`config.mk`:
```
export PLATFORM = asap7
export DESIGN_NAME = ex_alu_stage_flat
export DESIGN_NICKNAME = d
export VERILOG_FILES = /design/src/rtl/ex_alu_stage_if.sv /design/src/rtl/ex_alu_stage.sv /design/src/flat_wrapper.sv
export SDC_FILE = /design/constraint.sdc
export NUM_CORES = 1
export LEC_CHECK = 0
export BUFFER_PORTS_ARGS = -buffer_cell BUFx2_ASAP7_75t_R
export CAP_MARGIN = 20
export CORE_MARGIN = 1
export CORE_UTILIZATION = 57
export CORNER = BC
export DETAILED_ROUTE_END_ITERATION = 6
export PLACE_DENSITY = 0.91
export SLEW_MARGIN = 20
export SYNTH_ARGS = -nofsm -noshare
export SYNTH_HDL_FRONTEND = slang
export SYNTH_SLANG_ARGS = --single-unit
```
`constraint.sdc`:
```
# times in ps, capacitances in fF
create_clock -name clk -period 586 [get_ports clk]
set_clock_uncertainty 5 [all_clocks]
set_input_delay 117.2 -clock clk [delete_from_list [all_inputs] [get_ports clk]]
set_output_delay 117.2 -clock clk [all_outputs]
set_load 0.5 [all_outputs]
```
`src/rtl/ex_alu_stage_if.sv`:
```
// rtl/ex_alu_stage_if.sv - ID/EX-to-EX and EX-to-MEM handshake bundle for ex_alu_stage
interface ex_alu_stage_if #(
  parameter int XLEN = 32
);
  logic            in_valid;
  logic            in_ready;
  logic [3:0]      alu_ctrl;
  logic [XLEN-1:0] op_a;
  logic [XLEN-1:0] op_b;
  logic [4:0]      rd_in;

  logic            out_valid;
  logic            out_ready;
  logic [XLEN-1:0] result;
  logic            zero;
  logic [4:0]      rd_out;
  logic            illegal;

  modport master (
    output in_valid, alu_ctrl, op_a, op_b, rd_in, out_ready,
    input  in_ready, out_valid, result, zero, rd_out, illegal
  );

  modport slave (
    input  in_valid, alu_ctrl, op_a, op_b, rd_in, out_ready,
    output in_ready, out_valid, result, zero, rd_out, illegal
  );
endinterface

```
`src/rtl/ex_alu_stage.sv`:
```
// rtl/ex_alu_stage.sv - EX-stage ALU with a single-entry EX/MEM output register
// Flush beats everything; the illegal-op counter only survives until rst.
module ex_alu_stage #(
  parameter int XLEN  = 32,
  parameter int CNT_W = 8
) (
  input  logic             clk,
  input  logic             rst,
  input  logic             flush,
  ex_alu_stage_if.slave    bus,
  output logic [CNT_W-1:0] illegal_cnt
);
  localparam int S = $clog2(XLEN);

  localparam logic [3:0] OP_ADD = 4'b0000;
  localparam logic [3:0] OP_SUB = 4'b0001;
  localparam logic [3:0] OP_AND = 4'b0010;
  localparam logic [3:0] OP_OR  = 4'b0011;
  localparam logic [3:0] OP_XOR = 4'b0100;
  localparam logic [3:0] OP_SLL = 4'b0101;
  localparam logic [3:0] OP_SRL = 4'b0110;
  localparam logic [3:0] OP_SLT = 4'b0111;
  localparam logic [3:0] OP_SRA = 4'b1000;
  localparam logic [3:0] OP_NOR = 4'b1001;

  localparam logic [CNT_W-1:0] CNT_MAX = '1;

  logic [XLEN-1:0]  alu_res;
  logic             alu_zero;
  logic             op_illegal;
  logic [S-1:0]     shamt;
  logic             accept;

  logic             out_valid_q;
  logic [XLEN-1:0]  result_q;
  logic             zero_q;
  logic [4:0]       rd_q;
  logic             illegal_q;
  logic [CNT_W-1:0] cnt_q;

  assign shamt = bus.op_b[S-1:0];

  always_comb begin
    alu_res    = '0;
    op_illegal = 1'b0;
    unique case (bus.alu_ctrl)
      OP_ADD: alu_res = bus.op_a + bus.op_b;
      OP_SUB: alu_res = bus.op_a - bus.op_b;
      OP_AND: alu_res = bus.op_a & bus.op_b;
      OP_OR:  alu_res = bus.op_a | bus.op_b;
      OP_XOR: alu_res = bus.op_a ^ bus.op_b;
      OP_SLL: alu_res = bus.op_a << shamt;
      OP_SRL: alu_res = bus.op_a >> shamt;
      OP_SRA: alu_res = $signed(bus.op_a) >>> shamt;
      OP_SLT: alu_res = {{(XLEN-1){1'b0}}, ($signed(bus.op_a) < $signed(bus.op_b))};
      OP_NOR: alu_res = ~(bus.op_a | bus.op_b);
      default: begin
        alu_res    = '0;
        op_illegal = 1'b1;
      end
    endcase
  end

  assign alu_zero = (alu_res == '0);

  // in_ready must not depend on in_valid or data, only on the output register state.
  assign bus.in_ready = !out_valid_q || bus.out_ready;
  assign accept       = bus.in_valid && bus.in_ready && !flush;

  always_ff @(posedge clk) begin
    if (rst) begin
      out_valid_q <= 1'b0;
      result_q    <= '0;
      zero_q      <= 1'b1;
      rd_q        <= '0;
      illegal_q   <= 1'b0;
      cnt_q       <= '0;
    end else begin
      if (flush) begin
        out_valid_q <= 1'b0;
      end else if (accept) begin
        out_valid_q <= 1'b1;
      end else if (bus.out_ready) begin
        out_valid_q <= 1'b0;
      end

      // Data registers hold across drain and stall; only an accepted op reloads them.
      if (accept) begin
        result_q  <= alu_res;
        zero_q    <= alu_zero;
        rd_q      <= bus.rd_in;
        illegal_q <= op_illegal;
      end

      if (accept && op_illegal && (cnt_q != CNT_MAX)) begin
        cnt_q <= cnt_q + 1'b1;
      end
    end
  end

  assign bus.out_valid = out_valid_q;
  assign bus.result    = result_q;
  assign bus.zero      = zero_q;
  assign bus.rd_out    = rd_q;
  assign bus.illegal   = illegal_q;
  assign illegal_cnt   = cnt_q;
endmodule

```
`src/flat_wrapper.sv`:
```
// flat-port wrapper written by rule: the top's interface ports become plain ports
module ex_alu_stage_flat 
#(
  parameter int XLEN  = 32,
  parameter int CNT_W = 8
)
  (clk, rst, flush, illegal_cnt, bus_in_valid, bus_alu_ctrl, bus_op_a, bus_op_b, bus_rd_in, bus_out_ready, bus_in_ready, bus_out_valid, bus_result, bus_zero, bus_rd_out, bus_illegal);
  ex_alu_stage_if #(.XLEN(XLEN)) bus_i ();
  input  logic clk;
  input  logic rst;
  input  logic flush;
  output logic [CNT_W-1:0] illegal_cnt;
  input wire logic [$bits(bus_i.in_valid)-1:0] bus_in_valid;
  input wire logic [$bits(bus_i.alu_ctrl)-1:0] bus_alu_ctrl;
  input wire logic [$bits(bus_i.op_a)-1:0] bus_op_a;
  input wire logic [$bits(bus_i.op_b)-1:0] bus_op_b;
  input wire logic [$bits(bus_i.rd_in)-1:0] bus_rd_in;
  input wire logic [$bits(bus_i.out_ready)-1:0] bus_out_ready;
  output wire logic [$bits(bus_i.in_ready)-1:0] bus_in_ready;
  output wire logic [$bits(bus_i.out_valid)-1:0] bus_out_valid;
  output wire logic [$bits(bus_i.result)-1:0] bus_result;
  output wire logic [$bits(bus_i.zero)-1:0] bus_zero;
  output wire logic [$bits(bus_i.rd_out)-1:0] bus_rd_out;
  output wire logic [$bits(bus_i.illegal)-1:0] bus_illegal;
  assign bus_i.in_valid = bus_in_valid;
  assign bus_i.alu_ctrl = bus_alu_ctrl;
  assign bus_i.op_a = bus_op_a;
  assign bus_i.op_b = bus_op_b;
  assign bus_i.rd_in = bus_rd_in;
  assign bus_i.out_ready = bus_out_ready;
  assign bus_in_ready = bus_i.in_ready;
  assign bus_out_valid = bus_i.out_valid;
  assign bus_result = bus_i.result;
  assign bus_zero = bus_i.zero;
  assign bus_rd_out = bus_i.rd_out;
  assign bus_illegal = bus_i.illegal;
  ex_alu_stage #(.XLEN(XLEN), .CNT_W(CNT_W)) u_core (.clk(clk), .rst(rst), .flush(flush), .bus(bus_i), .illegal_cnt(illegal_cnt));
endmodule
```
Word-level counts from Yosys, hierarchy flattened. Cells that the tools add are included. W data, S select, Z words.

Flip-flop bits (word level): 48. Input port bits: 78. Output and inout port bits: 49. Logic and storage cells: 43.

Add/sub/neg operators: 3. $lt $le $gt $ge: 1. Equal/unequal tests: 10. Shifts and indexed selects: 3. Multiplexer cells: 4. Bitwise operators: 4. Reductions and logical operators: 12.

Operator list (count): $pmux W32 S10 (1); $add A32 B32 Y32 (1); $and A32 B32 Y32 (1); $logic_not A32 Y1 (1); $lt A32 B32 Y1 (1); $not A32 Y32 (1); $or A32 B32 Y32 (1); $shl A32 B5 Y32 (1); $shr A32 B5 Y32 (1); $sshr A32 B5 Y32 (1); $sub A32 B32 Y32 (1); $xor A32 B32 Y32 (1); $eq A4 B3 Y1 const B (4); $reduce_or A10 Y1 (1); $add A8 B1 Y8 const B (1); $eq A4 B2 Y1 const B (2); $eq A4 B4 Y1 const B (2); $ne A8 B8 Y1 const B (1); $eq A4 B1 Y1 const B (1); $logic_and A1 B1 Y1 (4); $logic_not A4 Y1 (1); $mux W1 (3); $logic_not A1 Y1 (2); $reduce_bool A2 Y1 (1); 2 further kinds (2).

Longest topological paths before layout. Gate-level depths: netlist of the first run.

Word-level depth: 6. Mapped depth: 21. Depth with buffers taken out: 20.

Worst setup path after synthesis of the first run. OpenSTA, ideal clock, no wires.

Path type: input to register. From: input bus_op_a[2]. To: register u_core.zero_q (netlist: u_core.bus.zero). Library setup time: 15.1 ps. Arrival: 566.9 ps. Data required time: 565.9 ps. Setup slack: -1.0 ps. Cell stages on the path: 21. Buffers on the path: 1. Path through: BUFx3 > INVx2 > OA21x2 > AO222x2 > OA211x2 > OAI21x1 > AO211x2 > AO21x1 > AO221x1 > MAJx2 > MAJx2 > FAx1 > OA22x2 > OA211x2 > OA211x2 > AND5x1 > AND2x2 > OA211x2 > AND5x1 > AND5x1 > AO31x2.

Cells in the longest elaborated chain, start to end: 4. Elaborated cells between the ends (all ways): 12. Those cells by class: 2 x add/sub; 1 x order compare; 3 x shift; 1 x mux; 4 x bitwise; 1 x reduce/logical.

RTL lines: start, declared (line flat_wrapper.sv:15) `input wire logic [$bits(bus_i.op_a)-1:0] bus_op_a;`; branches (longest 2 deep; another with $sub A32 B32 Y32); $pmux W32 S10 * (line ex_alu_stage.sv:46) `unique case (bus.alu_ctrl)`; $logic_not A32 Y1 * (line ex_alu_stage.sv:64) `assign alu_zero = (alu_res == '0);`; end signal, assigned (line ex_alu_stage.sv:90) `zero_q <= alu_zero;`; end, declared (line ex_alu_stage.sv:36) `logic zero_q;`.

Mark *: on every way between the ends. A chain may end at the register's enable or synchronous reset.

Final worst setup path of the first run.
From: input bus_op_b[11]. To: register u_core.zero_q (netlist: u_core.bus.zero).

Cells in the longest elaborated chain, start to end: 4. Elaborated cells between the ends (all ways): 9. Those cells by class: 2 x add/sub; 1 x order compare; 1 x mux; 4 x bitwise; 1 x reduce/logical.

RTL lines: start, declared (line flat_wrapper.sv:16) `input wire logic [$bits(bus_i.op_b)-1:0] bus_op_b;`; branches (longest 2 deep; another with $sub A32 B32 Y32); $pmux W32 S10 * (line ex_alu_stage.sv:46); $logic_not A32 Y1 * (line ex_alu_stage.sv:64).

Marked as above.

==> results of run 1 <==
[Yosys cell counts, types with 5 or more instances]
master,n
OA211x2,162
AO21x1,148
INVx1,142
NAND2x1,142
OA21x2,135
BUFx2,117
AND2x2,113
OR3x1,112
MAJx2,68
AND3x1,64
OR2x2,59
NOR2x1,54
DFFHQNx1,48
AND4x1,46
AO22x1,44
OR4x1,41
AO221x1,34
XNOR2x2,34
AOI21x1,32
BUFx3,29
OAI21x1,27
XOR2x2,27
AOI211x1,24
AO32x1,16
OA22x2,14
AOI22x1,13
AND5x1,10
AO31x2,10
AO211x2,9
NAND3x1,9
AOI221x1,8
BUFx6f,8
INVx2,7
OR5x1,7
OAI22x1,6
OA221x2,5
[worst max-delay path: stages]
cell	delay [ps]
BUFx2	19
XOR2x2	25
OR4x1	36
OR3x1	25
INVx1	11
AO211x2	25
AO21x1	17
AO221x1	24
MAJx2	20
MAJx2	19
FAx1	28
OA22x2	22
OA211x2	19
OA211x2	19
AND5x1	29
AND2x2	18
OA211x2	20
AND5x1	30
AND5x1	30
AO31x2	16
[cell families after synthesis]
family          synth area share [%]
buf+inv                         10.2
flops                           7.02
xor+xnor                        5.17
fa+ha+maj                       4.78
compound gates                  41.9
simple gates                    30.9
[worst paths after layout]
check / endpoint / slack (ps) / depth (start not counted)
max reg2reg: u_core.bus.zero / 239 / 12
min: u_core.bus.result[1] / 36 / 1
max: u_core.bus.zero / 45 / 20
min reg2reg: u_core.bus.result[1] / 36 / 1
[registers in the layout, summed over array words and instances (netlist names)]
signal,flops
u_core.bus.illegal,1
u_core.bus.out_valid,1
u_core.bus.rd_out,5
u_core.bus.result,32
u_core.bus.zero,1
u_core.illegal_cnt,8
[cell type report]
| cell class | count | share of cell area [%] |
|---|---|---|
| timing repair buffer | 209 | 7.98 |
| inverter | 149 | 3.20 |
| sequential | 48 | 6.77 |
| multi-input combinational | 1502 | 79.8 |
| tap | 136 | 1.92 |
| clock buffer | 8 | 0.374 |
[per-layer routing]
layer	global-route usage [%]	wire, um	part of all wire (%)
M2	35.1	1660	25
M3	35.6	3060	47
M4	7.18	1330	20
M5	6.65	462	7.1
M6	0	26	0.40
M7	0	0	0
[per-stage QoR]
stage	std cells	utilization, %	setup TNS [ps]	hold WS, ps	setup WS, ps
2_1_floorplan	1861	-	0	34.0	0.316
3_3_place_gp	2044	60.3	0	35.8	9.85
3_5_place_dp	2044	60.3	-0.283	35.7	-0.283
4_1_cts	2052	60.5	0	36.1	51.1
5_1_grt	2052	60.5	0	36.6	41.8
6_report	2052	60.5	0	35.9	44.9
[where the power goes]
| part | internal [mW] | switching, mW | leakage (nW) | total, mW |
|---|---|---|---|---|
| clock network | 0.0290 | 0.0377 | 0.554 | 0.0667 |
| logic | 0.252 | 0.292 | 133 | 0.545 |
| registers | 0.133 | 0.00299 | 7.78 | 0.136 |
==> impl_metrics.ini, run 1 <==
[run_status]
outcome = finished clean

[timing]
rsz0062_at_grt = no
drv_slew = 0
post-route-period-util_pct = 92.3
worst_slew_pin_slew_ps = 257
max_freq_ghz = 1.85
setup_violations = 0
min_period_ps = 541
hold_violations = 0
relSlewSlack_pct = 19.8

[synthesis]
syn-num-nets = 1942
async_flop_share_pct = 0
synth_largest_area_cell = OA211x2
ys.flop_type = DFFHQNx1
netlist.area_leader.share_pct = 9.48
synth_area_leaders = OA211x2 9.5%, DFFHQNx1 7.0%, OA21x2 6.9%, AO21x1 6.5%, NAND2x1 6.2%
syn_area_um2 = 199
ys_seq_area_share_pct = 7.02
synth.avg_cell_area_um2 = 0.107
ys_seq_elements = 48
ys_warn_count = 1
synthCells = 1861
synth.distinct_cells = 53

[clock_network]
clk_latency_ps = 44
h-tree-depth = 2
numClockSinks = 48
postCtsHoldBufs = 0
cts_root_buf = BUFx4
numCtsBuffers = 5
post_cts_resized = 0
clk_pin_slew_ps = 18
cts_setup_buffers = 0
cts_buffer_depth = 2
cts_tree = done

[worst_setup_path]
end_kind = flip-flop
crit_start = bus_op_b[11]
start_kind = input pin
worstPathArrival_ps = 572
r2r-start = u_core.bus.out_valid
critPathKind = input pin to flip-flop
cp_max_fo = 7
worst_ep_required_time_ps = 617

[final_layout]
postLayoutCellArea_um2 = 207
area_delta_synth_final_pct = 3.77
n_fill_cell = 1632
nets = 1996
multiInputGateArea_um2 = 165
seq_area_um2 = 14.0
layout-drive-gt1-share_pct = 45.9
layout_commonest_cell = OA211x2
final_cell_mix = 162 x OA211x2, 148 x AO21x1, 142 x INVx1, 142 x NAND2x1, 135 x OA21x2
antennaDiodeCount = 0

[detailed_routing]
wl_per_cell_um = 3.19
drtAntennaViolNets = 0
drt_iter0_markers = 901
num_vias = 20400
viasPerCell = 9.92
drt-total-wl_um = 6540
firstDrtPassIters = 4
drc = 0

[min_path]
min_from = u_core.bus.result[1]
hp-class = flip-flop to flip-flop

[global_route]
grt_pass1_wl_um = 9460
overflow = 0
grt_pass1_vias = 17100
grt_use_total_pct = 17.4
grt_max_degree = 137

[floorplan]
die_y_um = 20.7
dieArea_um2 = 429
die_x_um = 20.7
initial_core_util_pct = 58.3
io_pins = 127
row_count = 68
coreArea_um2 = 342

[placed_design]
place.gp.congestion = 0.775
dp_hpwl_um = 5240
dpl_cell_area_um2 = 206
portBuffers = 126

[pwr]
power.density_mw_per_mm2 = 3610
finalPower_mw = 0.747
leakage_nw = 142
max-vdd-ir-drop_mv = 1.27

[flow_run]
maxCapViolations = 0
Note: power is estimated with default switching activity, not from simulation.
==> inputs of run 2 (changes only) <==
Settings changed: CELL_PAD_IN_SITES_DETAIL_PLACEMENT from default to 0, CELL_PAD_IN_SITES_GLOBAL_PLACEMENT from default to 2, CORE_UTILIZATION 57 to 35, PLACE_DENSITY 0.91 to 0.9.
==> run 2 against run 1 <==
Compared with the run above: via count fell by 0.49%; sequential power barely moved; power rose by 9.1%; combinational power rose by 3%; critical path type unchanged; largest cell class unchanged; highest routed layer unchanged.
==> impl_metrics.ini, run 2 (same netlist as run 1, synthesis figures left out) <==
[detailed_routing]
num_vias = 20300
drt-m2-wl_um = 2580
firstDrtPassIters = 5
drt-total-wl_um = 7630
drc = 0
wl_m3_um = 3570
wl_per_cell_um = 3.59
drt_iter0_markers = 627
drtAntennaViolNets = 0
viasPerCell = 9.53
m4_length_um = 1190

[final_layout]
layout_commonest_cell = OA211x2
postLayoutCellArea_um2 = 212
largest_reg_flops = 32
nets = 2029
final_cell_mix = 162 x OA211x2, 148 x AO21x1, 142 x INVx1, 142 x NAND2x1, 135 x OA21x2
utilization_pct = 37.5
area_delta_synth_final_pct = 6.31
layout-drive-gt1-share_pct = 46.8
antennaDiodeCount = 0

[global_route]
grt_pass1_wl_um = 10700
overflow = 0
grt_pass1_vias = 17200
grt_use_total_pct = 12.9
grt_max_degree = 139

[clock_network]
clk_latency_ps = 38
post_cts_resized = 0
cts_root_buf = BUFx8
clk_pin_slew_ps = 14
h-tree-depth = 2
numCtsBuffers = 5
postCtsHoldBufs = 0
cts_buffer_depth = 2
numClockSinks = 48
cts_tree = done
cts_setup_buffers = 0

[floorplan]
row_count = 88
dieArea_um2 = 669
initial_core_util_pct = 35.2
io_pins = 127
die_x_um = 25.9
die_y_um = 25.9
coreArea_um2 = 566

[worst_setup_path]
slowest_delay_ps = 32
path_cells = BUFx2 -> INVx1 -> AO21x1 -> AO222x2 -> OA211x2 -> OAI21x1 -> AO211x2 -> AO21x1 -> AO221x1 -> MAJx2 -> MAJx2 -> FAx1 -> OA22x2 -> OA211x2 -> OA211x2 -> AND5x1 -> AND2x2 -> OA211x2 -> AND5x1 -> AND5x1 -> AO31x2
end_kind = flip-flop
critPathKind = input pin to flip-flop
crit_path_frequent_cell = OA211x2
worst_ep_required_time_ps = 611
worstPathArrival_ps = 572
start_kind = input pin
crit_slowest_cell = AO222x2
cp_max_fo = 3

[placed_design]
portBuffers = 126
dp_hpwl_um = 6170
place.gp.congestion = 0.690
dpl_cell_area_um2 = 210

[timing]
post-route-period-util_pct = 93.4
worst_slew_pin_slew_ps = 259
finalSetupTns_ps = 0
max_freq_ghz = 1.83
drv_slew = 0
min_period_ps = 547
relSlewSlack_pct = 18.9
rsz0062_at_grt = no
setup_violations = 0
hold_violations = 0

[flow_run]
maxCapViolations = 0

[pwr]
power.density_mw_per_mm2 = 3850
leakage_nw = 145
max-vdd-ir-drop_mv = 1.27

[min_path]
hp-class = flip-flop to flip-flop

[run_status]
outcome = finished clean
[run 2: changes by cell type in the layout (fill, tap and decap cells not counted)]
cell and delta:
BUFx24 +1, BUFx3 +30, BUFx6f +3, BUFx12 +1
INVx3 +1, BUFx4f -1, BUFx8 +5, BUFx2 -2
BUFx4 -5
[run 2: final timing paths]
path / from / end / slack [ps] / cells after the start
worst min register to register: u_core.bus.result[20] / u_core.bus.result[20] / 36 / 1
worst max-delay path: bus_op_a[0] / u_core.bus.zero / 39 / 21
worst max register to register: u_core.bus.out_valid / u_core.bus.zero / 257 / 11
worst min-delay path: u_core.bus.result[20] / u_core.bus.result[20] / 36 / 1
[run 2: layer usage]
| metal | vias to the layer above | track usage [%] | share of wire [%] |
|---|---|---|---|
| M7 | - | 0 | 0 |
| M6 | 0 | 0 | 0.066 |
| M5 | 4 | 2.99 | 3.8 |
| M4 | 256 | 5.01 | 16 |
| M3 | 1934 | 25.8 | 47 |
| M2 | 11000 | 29.1 | 34 |
| M1 | 7050 | - | - |
[run 2: layout make-up]
cell class	count	area, um2
Tap cell	176	5.13
Sequential cell	48	14.0
Clock inverter	1	0.0729
Inverter	149	6.62
Timing Repair Buffer	242	19.6
Clock buffer	7	1.55
Fill cell	2916	354
Multi-Input combinational cell	1502	165
[run 2: stage by stage]
step	hold WS, ps	power, mW	instances	setup WS (ps)
global placement	35.6	0.688	2117	6.04
CTS	36.0	0.806	2125	46.6
global route	38.0	0.832	2125	36.4
detailed placement	35.5	0.690	2117	0.891
floorplan	34.0	0.587	1861	0.316
finish	35.9	0.815	2125	38.9
[run 2: report_power, final]
part,switching [mW],internal (mW)
registers,0.00287,0.133
clock network,0.0434,0.0738
logic,0.301,0.261
[run 2: worst max-delay path, delay by kind of cell]
family                     cells  cell delay, ps
and+or+nand+nor                4             107
buffers and inverters          2              22
AOI/OAI and AO/OA             12             255
adders and majority gates      3              67
==> inputs of run 3 (changes only) <==
Settings changed: SETUP_SLACK_MARGIN from default to 40.0.
==> run 3 against run 2 <==
Compared with the run above: sequential power about the same; flip-flop and latch count unchanged; highest routed layer is now M7; power fell by 4.0%; core utilization fell by 0.56 points; wire length down 0.25%; worst setup slack better by 7.5 ps; clock power shrank 19%; register-to-register slack about the same; largest power group unchanged; combinational power fell by 2%; critical path depth is the same.
==> impl_metrics.ini, run 3 (same netlist as run 1, synthesis figures left out) <==
[run_status]
outcome = finished clean

[timing]
worst_slew_pin_slew_ps = 236
rsz0062_at_grt = no
hold_violations = 0
relSlewSlack_pct = 26.2
finalSetupTns_ps = 0
post-route-period-util_pct = 92.1
min_period_ps = 540
drv_slew = 0
setup_violations = 0
max_freq_ghz = 1.85
fin_hold_ws_ps = 35.8

[floorplan]
row_count = 88
initial_core_util_pct = 35.2
die_x_um = 25.9
coreArea_um2 = 566
dieArea_um2 = 669
die_y_um = 25.9
io_pins = 127

[flow_run]
maxCapViolations = 0

[global_route]
grt_pass1_vias = 16900
grt_pass1_wl_um = 10600
grt_use_total_pct = 12.9
grt_max_degree = 136
overflow = 0

[detailed_routing]
wl_m3_um = 3510
drt-total-wl_um = 7610
drt-m2-wl_um = 2520
drc = 0
drt_iter0_markers = 567
drtAntennaViolNets = 0
num_vias = 20100
m4_length_um = 1250
firstDrtPassIters = 4
wl_per_cell_um = 3.63
viasPerCell = 9.58

[worst_setup_path]
cp_max_fo = 8
rrSetupSlack_ps = 258
end_kind = flip-flop
critPathKind = input pin to flip-flop
worst_ep_required_time_ps = 611
worstPathArrival_ps = 565
start_kind = input pin

[final_layout]
antennaDiodeCount = 0
stdcell_count = 2093
postLayoutCellArea_um2 = 209
largest_reg_flops = 32
layout_commonest_cell = OA211x2
nets = 1997
final_cell_mix = 162 x OA211x2, 148 x AO21x1, 141 x INVx1, 141 x NAND2x1, 135 x OA21x2
layout-drive-gt1-share_pct = 46.1
area_delta_synth_final_pct = 4.72

[pwr]
max-vdd-ir-drop_mv = 1.24
power.density_mw_per_mm2 = 3750
leakage_nw = 143
finalPower_mw = 0.783

[clock_network]
cts_buffer_depth = 2
cts_tree = done
clk_latency_ps = 37
numClockSinks = 48
clk_pin_slew_ps = 14
numCtsBuffers = 5
h-tree-depth = 2
cts_root_buf = BUFx8
cts_setup_buffers = 0

[placed_design]
place_inst = 2085
dpl_cell_area_um2 = 207
portBuffers = 126
dp_hpwl_um = 6130
place.gp.congestion = 0.678

[min_path]
hp-class = flip-flop to flip-flop
[run 3: final cells by class]
| class | count | area [um2] |
|---|---|---|
| Sequential cell | 48 | 14.0 |
| Clock buffer | 7 | 1.18 |
| Fill cell | 2857 | 357 |
| Tap cell | 176 | 5.13 |
| Multi-Input combinational cell | 1502 | 165 |
| Inverter | 149 | 6.68 |
| Clock inverter | 1 | 0.0729 |
| Timing Repair Buffer | 210 | 16.7 |
[run 3: what timing repair did]
| action | in CTS | in global routing |
|---|---|---|
| resized for setup | 0 | 2 |
| setup endpoints to repair | 0 | 1 |
| hold buffers | 0 | 0 |
[run 3: worst paths after layout]
kind                              start  cells after the start                    end
setup / recovery            bus_op_a[2]                     21        u_core.bus.zero
hold / removal    u_core.bus.result[20]                      1  u_core.bus.result[20]
setup reg to reg   u_core.bus.out_valid                     11        u_core.bus.zero
hold reg to reg   u_core.bus.result[20]                      1  u_core.bus.result[20]
[run 3: worst max-delay path, cell delays in order]
cell	delay, ps
BUFx2	16
INVx4	9
OA21x2	18
AO222x2	30
OA211x2	28
OAI21x1	15
AO211x2	25
AO21x1	16
AO221x1	24
MAJx2	19
MAJx2	19
FAx1	30
OA22x2	21
OA211x2	19
OA211x2	20
AND5x1	29
AND2x2	18
OA211x2	19
AND5x1	25
AND5x1	28
AO31x2	16
[run 3: metrics by stage]
step	utilization [%]	setup WS [ps]
finish	36.9	46.4
global route	36.9	42.9
global placement	36.7	10.7
CTS	36.9	48.7
floorplan	-	20.9
detailed placement	36.7	4.00
[run 3: where the power goes]
group          internal, mW  leakage [nW]  switching [mW]
clock network        0.0532          1.08          0.0410
logic                 0.253           134           0.299
registers             0.133          7.78         0.00277
[run 3: metal layers]
layer | share of wire, % | vias up | GRT usage, %
M2 | 33 | 10800 | 28.9
M6 | 0.079 | 4 | 0.00930
M5 | 3.9 | 10 | 3.11
M3 | 46 | 2056 | 25.7
M1 | - | 6988 | -
M4 | 16 | 232 | 5.10
M7 | 0.17 | - | 0.208
